<file path="src/rtl/gate_chk_timer.sv">
// Settle-time down-counter: load arms it, en counts down, expire flags the last settle cycle.
module gate_chk_timer #(
    parameter int unsigned SETTLE_CYCLES = 2
) (
    input  logic clk,
    input  logic rst_n,
    input  logic load,
    input  logic en,
    output logic expire
);

    logic [3:0] count;

    always_ff @(posedge clk or negedge rst_n) begin
        if (!rst_n) begin
            count <= '0;
        end else if (load) begin
            count <= 4'(SETTLE_CYCLES - 1);
        end else if (en && (count != '0)) begin
            count <= count - 4'd1;
        end
    end

    assign expire = (count == '0);

endmodule

</file>
<file path="config.mk">
export PLATFORM = asap7
export DESIGN_NAME = gate_chk_timer
export DESIGN_NICKNAME = d
export VERILOG_FILES = /design/src/rtl/gate_chk_timer.sv
export SDC_FILE = /design/constraint.sdc
export NUM_CORES = 1
export LEC_CHECK = 0
export ABC_AREA = 1
export BUFFER_PORTS_ARGS = -buffer_cell BUFx3_ASAP7_75t_R
export CORE_AREA = 1 1 5.1 5.3
export CORNER = TC
export CTS_BUF_LIST = BUFx4_ASAP7_75t_R BUFx8_ASAP7_75t_R BUFx16f_ASAP7_75t_R
export DETAILED_ROUTE_END_ITERATION = 12
export DIE_AREA = 0 0 6.1 6.3
export GPL_TIMING_DRIVEN = 0
export MAX_ROUTING_LAYER = M5
export SLEW_MARGIN = 20
export SYNTH_ARGS = -nofsm -noshare
export SYNTH_HDL_FRONTEND = slang
export SYNTH_SLANG_ARGS = --single-unit
</file>
<file path="constraint.sdc">
# times in ps, capacitances in fF
create_clock -name clk -period 160 [get_ports clk]
set_input_delay 40 -clock clk [delete_from_list [all_inputs] [get_ports clk]]
set_output_delay 40 -clock clk [all_outputs]
set_load 2 [all_outputs]
</file>
== After elaboration in Yosys (flattened, before gate mapping) ==
Index checks and enable logic that the tools add are counted.

* Input port bits: 4
* Word-level logic and storage cells: 8
* Register bits: 4
* Output and inout port bits: 1

* $add $sub $neg: 1
* Reduce and logical (&&, ||, !) cells: 4
* Multiplexer cells: 2

{| class="wikitable"
|+ Operators with widths
! cell !! number
|-
| $mux W4 || 2
|-
| $logic_not A4 Y1 || 1
|-
| $reduce_bool A4 Y1 || 1
|-
| $sub A4 B1 Y4 const B || 1
|-
| $reduce_bool A2 Y1 || 1
|-
| $logic_and A1 B1 Y1 || 1
|}

== Depth between registers and ports, before layout ==
Gate-level depths: netlist (run 1).

* Depth after elaboration: 4
* Depth in mapped cells: 4
* Depth with buffers taken out: 4

== Least setup slack after synthesis (run 1) ==
No wires, ideal clock.

* Path type: reg2reg
* Start point: register count[0]
* End point: register count[0]
* Path buffers: 0
* Setup time: 21.1 ps
* Stages on the path, launching flop included: 5
* Required time: 138.9 ps
* Setup slack: -10.1 ps
* Data arrival time: 149.0 ps
* Period minus slack after synthesis: 170.1 ps
* Cells stage by stage: DFFASRHQNx1 AND2x2 NAND2x1 AOI21x1 NAND2x2

* Cells in the longest elaborated chain, start to end: 3
* Elaborated cells between the ends (all ways): 6
* Those cells by class: 1 x add/sub; 2 x mux; 3 x reduce/logical

{| class="wikitable"
|+ RTL lines
! item !! line !! RTL
|-
| start, declared || 12 || <nowiki>logic [3:0] count;</nowiki>
|-
| start signal, assigned || 18 || <nowiki>count <= 4'(SETTLE_CYCLES - 1);</nowiki>
|-
| start signal, assigned || 20 || <nowiki>count <= count - 4'd1;</nowiki>
|-
| $sub A4 B1 Y4 / $reduce_bool A4 Y1 (equally long branches) || 20, 19 ||
|-
| $mux W4 / $logic_and A1 B1 Y1 (equally long branches) || 19 || <nowiki>end else if (en && (count != '0)) begin</nowiki>
|-
| $mux W4 / $reduce_bool A2 Y1 (equally long branches) || n/a ||
|}

Parallel ways exist; a longest one is shown, timed or not. The select of a mux whose other input is x is not followed.
A chain may end at the register's enable or synchronous reset.

== Worst setup path after layout (run 1) ==
* Start point: register count[3]
* End point: output port expire

* Cells in the longest elaborated chain, start to end: 1

{| class="wikitable"
|+ RTL lines
! item !! line !! RTL
|-
| $logic_not A4 Y1 || 24 || <nowiki>assign expire = (count == '0);</nowiki>
|-
| end, declared || 9 || <nowiki>output logic expire</nowiki>
|}

Every way passes these cells.

==> metrics, run 1 <==
status=finished, violations left; violated checks=setup timing; pre-CTS setup slack=-34.76 ps; Leakage=5.522 nW; Syn. warnings=1; port buffer count=4; synthesized area per cell=0.1356 µm²; drc violations=0; Max-slew headroom=0.8711; Worst VDD drop=0.002496 V; all-layer global routing usage=0.03683; post-route ant nets=0; sequential fraction of the synthesis area=0.3728; Critical Path Fanout Max=2; full die area=38.43 µm²; routed length per instance=0.9000 µm; CTS Buf Count=3; largest registers=count (4); max reg flops=4; commonest non-fill, non-tap cell in the layout=BUFx3; # fillers=89; Crit Path Category=reg2out; final WL=72 µm; starting density of the core=0.2480; Distinct cells, synth=13; HP Class=in2async; reg2reg end=count[0]$_DFFE_PN0P_; register bit count reported by yosys=4; GPL Wtd Cong=0.4680; P&R area growth vs syn=69.53%; worst setup path end=expire; total of max-cap violations=0; vias after detailed routing=320; Data arrival, critical path=172 ps; RSZ-0062 raised after global routing=yes; clock net sink count=4; first-pass GRT wire length=129 µm; Die Wd=6.100 µm; Worst Skew=0.8148 ps; Crit. Startpoint=count[3]$_DFFE_PN0P_; Crit. End Element=output port; number of antenna diodes=0; flop2flop setup slack=-13 ps; cells on worst reg2reg path=5; period utilization=1.324; DR pass1 iterations=1; core area=16.40 µm²; initial DRC count=0; DR vias/cell=4.000; setup violators final=5; CTS tree=done; Mapped Cells=30; share of cells above drive strength 1=0.5200; Die Span Y=6.300 µm; minimum clock period=211.8 ps; final hold violations=0; fmax=4722 MHz; Placement Rows=15; Worst Tran Pin Value=41.26 ps; Max Buffers Root-to-Sink=2; WP data required=120 ps; Final WS setup=-51.78 ps; I/O Pins=5; largest net degree at the start of global routing=6; hold slack=1.340 ps; final-stage net count=56; grt ovf=0; H-tree level count=1; cell area power density=14420 nW/µm²; clk root buf=BUFx4; largest register by flop count=count; CTS clk-pin slew, worst paths=10 ps; worst skew pair latency=44 ps; Slew Limit Fails=0; post-DP HPWL=50.90 µm; Setup crit start kind=flop; most frequent cells in the layout=BUFx3 (11), INVx1 (4), DFFASRHQNx1 (4), TIEHIx1 (4); launching point of the worst reg2reg path=count[1]$_DFFE_PN0P_; Post-Syn Area=4.068 µm²; vias in the first global route=301
## per-layer routing
layer	GRT usage	wire length (µm)
M7	-	0
M6	-	0
M5	0.02176	4
M4	0.01032	4
M3	0.05452	40
M2	0.05252	22
## power breakdown
group	total, mW	switching, mW	internal, mW
clock network	0.0441	0.0109	0.0332
logic	0.0329	0.0166	0.0163
registers	0.0224	0.00134	0.0211
total	0.0994	0.0288	0.0706
## final cells by class
cell class	instances	area (µm²)	area share
well taps	30	0.8748	0.1268
clock buffers	3	0.3062	0.04440
flip-flops and latches	4	1.516	0.2199
multi-input cells	19	2.406	0.3488
tie cells	4	0.1750	0.02537
repair buffers	14	1.327	0.1924
inverters	6	0.2916	0.04228
## cell families (layout without fill, tap and decap cells)
group	after synthesis	count (layout)	share of synthesized area
AND/OR/NAND/NOR	12	12	0.3190
buffers and inverters	6	23	0.06810
AO/OA/AOI/OAI	7	7	0.2294
flip-flops	4	4	0.3728
other	1	4	0.01075
## metrics by stage
stage / setup TNS, ps / power (mW) / instance area [µm²] / instances / util
2_1_floorplan: -18.94 / 0.03882 / 4.199 / 33 / -
3_3_place_gp: -71.53 / 0.04471 / 5.424 / 67 / 0.3307
3_5_place_dp: -77.20 / 0.04480 / 5.424 / 67 / 0.3307
4_1_cts: -82.10 / 0.09848 / 6.736 / 79 / 0.4107
5_1_grt: -101.8 / 0.1026 / 6.896 / 80 / 0.4204
6_report: -79.56 / 0.09941 / 6.896 / 80 / 0.4204
## cells in the mapped netlist
master / number / area [µm²]
NAND3x1: 1 / 0.1604
INVx2: 1 / 0.05832
NOR2x2: 1 / 0.1458
INVx1: 5 / 0.2187
OAI21x1: 2 / 0.2333
NAND2x2: 2 / 0.2916
NOR2x1: 3 / 0.2624
NAND2x1: 2 / 0.1750
AOI21x1: 3 / 0.3499
AND2x2: 3 / 0.2624
DFFASRHQNx1: 4 / 1.516
AOI211x1: 2 / 0.3499
TIEHIx1: 1 / 0.04374
## what timing repair did
action | 4_1_cts | 5_1_grt
setup buffers | 8 | 2
endpoints found under the hold margin | 4 | 0
hold buffers | 1 | 0
endpoints found under the setup margin | 4 | 5
pin swaps | 7 | 4
resized for setup | 3 | 2
## critical path, cell delays in order, from the launching register on
cell	delay [ps]
DFFASRHQNx1	61
NAND2x1	28
NOR2x2	18
BUFx6f	20
## worst min-delay path by stage
stage | start | endpoint | slack [ps] | cells past startpoint
5_1_grt | rst_n | count[1]$_DFFE_PN0P_ | 3 | 2
6_report | rst_n | count[1]$_DFFE_PN0P_ | 1 | 2
2_1_floorplan | rst_n | count[0]$_DFFE_PN0P_ | 19 | 0
3_3_place_gp | rst_n | count[3]$_DFFE_PN0P_ | 33 | 1
3_5_place_dp | rst_n | count[0]$_DFFE_PN0P_ | 33 | 1
4_1_cts | rst_n | count[0]$_DFFE_PN0P_ | 1 | 2
(Power assumes the default switching activity.)
==> run 2, diff against run 1 <==
--- a/config.mk
+++ b/config.mk
@@ -14,6 +14,7 @@
 export DIE_AREA = 0 0 6.1 6.3
 export GPL_TIMING_DRIVEN = 0
 export MAX_ROUTING_LAYER = M5
+export SKIP_CTS_REPAIR_TIMING = 1
 export SLEW_MARGIN = 20
 export SYNTH_ARGS = -nofsm -noshare
 export SYNTH_HDL_FRONTEND = slang
==> run 2 against run 1 <==
- the flow still finishes with violations (setup timing)
- clock power about the same
- utilization decreased by 2.0 points
- worst setup slack got worse by 8.9 ps
- power decreased by 3.1%
- routed wire length decreased by 5.6%
- sequential cell count unchanged
- cell area decreased by 4.9%
- non-clock buffer count decreased by 1
==> metrics, run 2 (synthesis results as in run 1) <==
critical path's slowest cell=DFFASRHQNx1; routed length per instance=0.8608 µm (-4.4%); violated checks=setup timing; CTS tree=done; Die Wd=6.100 µm (unchanged); setup violators final=5 (unchanged); full die area=38.43 µm² (unchanged); WP data required=120 ps (about the same); first-pass GRT wire length=106 µm (-18%); final hold violations=0 (unchanged); pre-CTS setup slack=-34.76 ps (unchanged); clk root buf=BUFx4; minimum clock period=220.7 ps (+8.932 ps); Crit Path Category=reg2out; initial DRC count=1 (+1); largest net degree at the start of global routing=6 (unchanged); Pint=0.06888 mW (-2.5%); total of max-cap violations=0 (unchanged); drc violations=0 (unchanged); Worst Skew=0.6975 ps (-0.1174 ps); DR pass1 iterations=2 (+1); P&R area growth vs syn=61.28%; CP peak stage delay=65 ps (+4 ps); logic gate share of total power=0.307 (-0.024); fmax=4531 MHz (-4.0%); Crit. End Element=output port; max reg flops=4 (unchanged); RSZ-0062 raised after global routing=yes; Critical Path Fanout Max=3 (+1); routed wl M4=5 µm (+25%); WL M3=36 µm (-10%); clock net sink count=4 (unchanged); Worst VDD drop=0.002705 V (+8.4%); post-route ant nets=0 (unchanged); CP Cell Sequence=NAND2x1 > NOR2x2 > BUFx6f; grt ovf=0 (unchanged); cell area power density=14690 nW/µm² (+1.9%); vias after detailed routing=306 (-4.4%); H-tree level count=1 (unchanged); final WL=68 µm (-5.6%); period utilization=1.379 (+0.05583); core area=16.40 µm² (unchanged); commonest non-fill, non-tap cell in the layout=BUFx3; HP Class=in2async; vias in the first global route=248 (-18%); most frequent cells in the layout=BUFx3 (11), INVx1 (5), DFFASRHQNx1 (4), TIEHIx1 (4); share of cells above drive strength 1=0.4694 (-0.05061); DR vias/cell=3.873 (-3.2%); Final WS setup=-60.71 ps (-8.932 ps); Net Sw Frac=0.2853 (-0.004272); largest register by flop count=count; final-stage net count=55 (-1.8%); I/O Pins=5 (unchanged); Die Span Y=6.300 µm (unchanged); post-DP HPWL=50.90 µm (unchanged); Slew Limit Fails=0 (unchanged); CTS Buf Count=3 (unchanged); Max Buffers Root-to-Sink=2 (unchanged); number of antenna diodes=0 (unchanged); clock share of power=0.457 (+0.013); Worst Tran Pin Value=45.85 ps (+4.588 ps); Placement Rows=15 (unchanged); port buffer count=4 (unchanged); hold slack=1.492 ps (+0.1520 ps); Data arrival, critical path=181 ps (+9 ps); Max-slew headroom=0.8567 (-0.01434); wl on M2=22 µm (unchanged); starting density of the core=0.2480 (unchanged); CTS clk-pin slew, worst paths=10 ps (about the same); largest registers=count (4); NetSw=0.02750 mW (-4.5%); status=finished, violations left; all-layer global routing usage=0.03107 (-0.005763); flop2flop setup slack=-22 ps (-9 ps); Total Power=0.09638 mW (-3.1%); worst skew pair latency=44 ps (about the same); Seq pwr share=0.237 (+0.011); GPL Wtd Cong=0.4680 (unchanged); Leakage=4.839 nW (-12%); Setup crit start kind=flop
-- run 2: cell count changes in the layout (fill, tap and decap cells not counted), sizes merged --
cell	change
BUF	-1
-- run 2: area by class of cell --
class                   count  area [µm²]
clock buffers               3      0.3062
fillers                    94       9.842
inverters                   6      0.2770
multi-input cells          19       2.231
flip-flops and latches      4       1.516
well taps                  30      0.8748
tie cells                   4      0.1750
repair buffers             13       1.181
-- run 2: final timing paths --
check	from	endpoint	cells past startpoint
hold reg to reg	count[3]$_DFFE_PN0P_	count[3]$_DFFE_PN0P_	2
hold / removal	rst_n	count[0]$_DFFE_PN0P_	2
max in group asynchronous	rst_n	count[3]$_DFFE_PN0P_	2
min in group clk	load	count[1]$_DFFE_PN0P_	2
setup reg to reg	count[0]$_DFFE_PN0P_	count[0]$_DFFE_PN0P_	5
setup / recovery	count[2]$_DFFE_PN0P_	expire	3
-- run 2: routing by layer --
layer,global-route usage,up-vias,share of wire
M3,0.04231,10,0.53
M7,-,-,0
M2,0.04531,164,0.32
M6,-,0,0
M4,0.01032,5,0.074
M5,0.02067,0,0.059
M1,-,127,-
-- run 2: power groups by stage --
stage                     clock network [mW]  logic [mW]  registers (mW)
after global routing                  0.0455      0.0311          0.0229
after floorplan                            0      0.0152          0.0237
after detailed placement                   0      0.0209          0.0239
final                                 0.0440      0.0296          0.0228
after CTS                             0.0442      0.0209          0.0236
after global placement                     0      0.0208          0.0239
-- run 2: worst max-delay path, delay by kind of cell, from the launching register on --
kind	cells	cell delay, ps
DFF	1	65
and+or+nand+nor	2	51
buffers and inverters	1	20
-- run 2: through the flow --
| step | utilization | cell area (µm²) | std cells | TNS [ps] |
|---|---|---|---|---|
| 6_report | 0.4000 | 6.561 | 79 | -95.62 |
| 5_1_grt | 0.4000 | 6.561 | 79 | -120.6 |
| 4_1_cts | 0.3493 | 5.730 | 70 | -117.5 |
| 3_5_place_dp | 0.3307 | 5.424 | 67 | -77.20 |
| 3_3_place_gp | 0.3307 | 5.424 | 67 | -71.53 |
| 2_1_floorplan | - | 4.199 | 33 | -18.94 |
==> run 3, diff against run 2 <==
--- a/config.mk
+++ b/config.mk
@@ -14,6 +14,7 @@
 export DIE_AREA = 0 0 6.1 6.3
 export GPL_TIMING_DRIVEN = 0
 export MAX_ROUTING_LAYER = M5
+export PLACE_DENSITY = 0.42
 export SKIP_CTS_REPAIR_TIMING = 1
 export SLEW_MARGIN = 20
 export SYNTH_ARGS = -nofsm -noshare
==> run 3 against run 2 <==
- critical path type unchanged
- first-iteration DRC count unchanged
- largest cell class unchanged
- combinational power increased by 11%
- the flow still finishes with violations (setup timing)
- clock power increased by 1%
- utilization increased by 0.71 points
- global-route usage about the same
- register-to-register slack improved by 5 ps
- via count decreased by 5.6%
==> metrics, run 3 (synthesis results as in run 1) <==
Worst Tran Pin Value=52.25 ps (+6.402 ps); Max Buffers Root-to-Sink=2 (unchanged); DR pass1 iterations=2 (unchanged); Worst VDD drop=0.001719 V (-36%); setup_tns=-115.5 ps (-19.84 ps); Max-slew headroom=0.8367 (-0.02001); final-stage net count=53 (-3.6%); clk root buf=BUFx4; status=finished, violations left; Leakage=4.958 nW (+2.5%); post-route ant nets=0 (unchanged); port buffer count=4 (unchanged); share of cells above drive strength 1=0.4894 (+0.01997); clock net sink count=4 (unchanged); routed length per instance=0.8182 µm (-4.9%); launching point of the worst reg2reg path=count[0]$_DFFE_PN0P_; most frequent cells in the layout=BUFx3 (7), INVx1 (5), DFFASRHQNx1 (4), TIEHIx1 (4); P&R area growth vs syn=64.15%; largest registers=count (4); H-tree level count=1 (unchanged); DR vias/cell=3.753 (-3.1%); Crit. End Element=output port; final hold violations=0 (unchanged); all-layer global routing usage=0.03081 (-0.0002583); Final WS setup=-63.05 ps (-2.338 ps); Critical Path Fanout Max=3 (unchanged); Slew Limit Fails=0 (unchanged); grt ovf=0 (unchanged); core area=16.40 µm² (unchanged); Crit path max-delay family=flip-flops; Die Wd=6.100 µm (unchanged); HP Class=in2async; CTS Buf Count=3 (unchanged); vias after detailed routing=289 (-5.6%); Crit Path Category=reg2out; period utilization=1.394 (+0.01461); RSZ-0062 raised after global routing=yes; Worst Skew=0.6057 ps (-0.09176 ps); Setup crit start kind=flop; Placement Rows=15 (unchanged); worst skew pair latency=44 ps (about the same); total of max-cap violations=0 (unchanged); minimum clock period=223.1 ps (+2.338 ps); violated checks=setup timing; I/O Pins=5 (unchanged); vias in the first global route=295 (+19%); cell area power density=14970 nW/µm² (+1.9%); WP data required=120 ps (about the same); pre-CTS setup slack=-31.64 ps (+3.126 ps); largest net degree at the start of global routing=6 (unchanged); Data arrival, critical path=183 ps (+2 ps); reg2reg end=count[0]$_DFFE_PN0P_; initial DRC count=1 (unchanged); commonest non-fill, non-tap cell in the layout=BUFx3; flop2flop setup slack=-17 ps (+5 ps); number of antenna diodes=0 (unchanged); cells on worst reg2reg path=5 (unchanged); largest register by flop count=count; CP peak stage delay=75 ps (+9 ps); setup violators final=5 (unchanged); final WL=63 µm (-7.4%); GPL Wtd Cong=0.4829 (+3.2%); first-pass GRT wire length=108 µm (+1.9%); max reg flops=4 (unchanged); CP Cell Sequence=NAND2x2 > NOR2x2 > BUFx6f; post-DP HPWL=51.60 µm (+1.4%); drc violations=0 (unchanged); CP bufs+invs=1 (unchanged); full die area=38.43 µm² (unchanged); CTS clk-pin slew, worst paths=10 ps (about the same); Die Span Y=6.300 µm (unchanged); CTS tree=done; fmax=4483 MHz (-1.0%); critical path's slowest cell=DFFASRHQNx1; starting density of the core=0.2480 (unchanged)
run 3: changes by cell type in the layout (fill, tap and decap cells not counted):
cell and change:
NAND2x1 -1, NOR2x1 -1, NOR2x2 +1, NAND2x2 +1
AND2x4 +1, AND2x2 -1, BUFx6f +2, BUFx3 -4
run 3: final cells by class:
type | instances | area [µm²]
inverter | 6 | 0.2770
sequential | 4 | 1.516
multi-input combinational | 19 | 2.406
fill | 86 | 9.725
tap | 30 | 0.8748
timing repair buffer | 11 | 1.123
clock buffer | 3 | 0.3062
tie | 4 | 0.1750
run 3: worst max path at each step:
stage / start / endpoint / depth (start not counted)
CTS: count[0]$_DFFE_PN0P_ / expire / 3
global route: count[3]$_DFFE_PN0P_ / expire / 3
global placement: count[0]$_DFFE_PN0P_ / expire / 3
finish: count[1]$_DFFE_PN0P_ / expire / 3
detailed placement: count[0]$_DFFE_PN0P_ / expire / 3
floorplan: count[0]$_DFFE_PN0P_ / count[0]$_DFFE_PN0P_ / 4
run 3: stage by stage:
step / hold WS [ps] / cells / util / power, mW / area [µm²]
2_1_floorplan: 18.84 / 33 / - / 0.03882 / 4.199
3_3_place_gp: 32.69 / 67 / 0.3307 / 0.04449 / 5.424
3_5_place_dp: 32.81 / 67 / 0.3307 / 0.04475 / 5.424
4_1_cts: -14.16 / 70 / 0.3493 / 0.08889 / 5.730
5_1_grt: 1.428 / 77 / 0.4071 / 0.1028 / 6.678
6_report: 1.663 / 77 / 0.4071 / 0.09998 / 6.678
run 3: worst register-to-register path, delay by kind of cell, from the launching register on:
family / cells / stage delay, ps
buf+inv: 1 / 31
simple gates: 3 / 47
flops: 1 / 68
compound gates: 1 / 14
run 3: report_power, final:
part | switching, mW | leakage [nW] | internal [mW]
Combinational | 0.0166 | 3.98 | 0.0164
Sequential | 0.00135 | 0.624 | 0.0211
Clock | 0.0113 | 0.358 | 0.0332
run 3: per-layer routing:
metal  global-route usage  vias up  wire [µm]
M7                      -        -          0
M1                      -      123          -
M2                0.04630      151         22
M6                      -        0          0
M5                0.02067        0          2
M3                0.04150        9         33
M4               0.009174        6          5
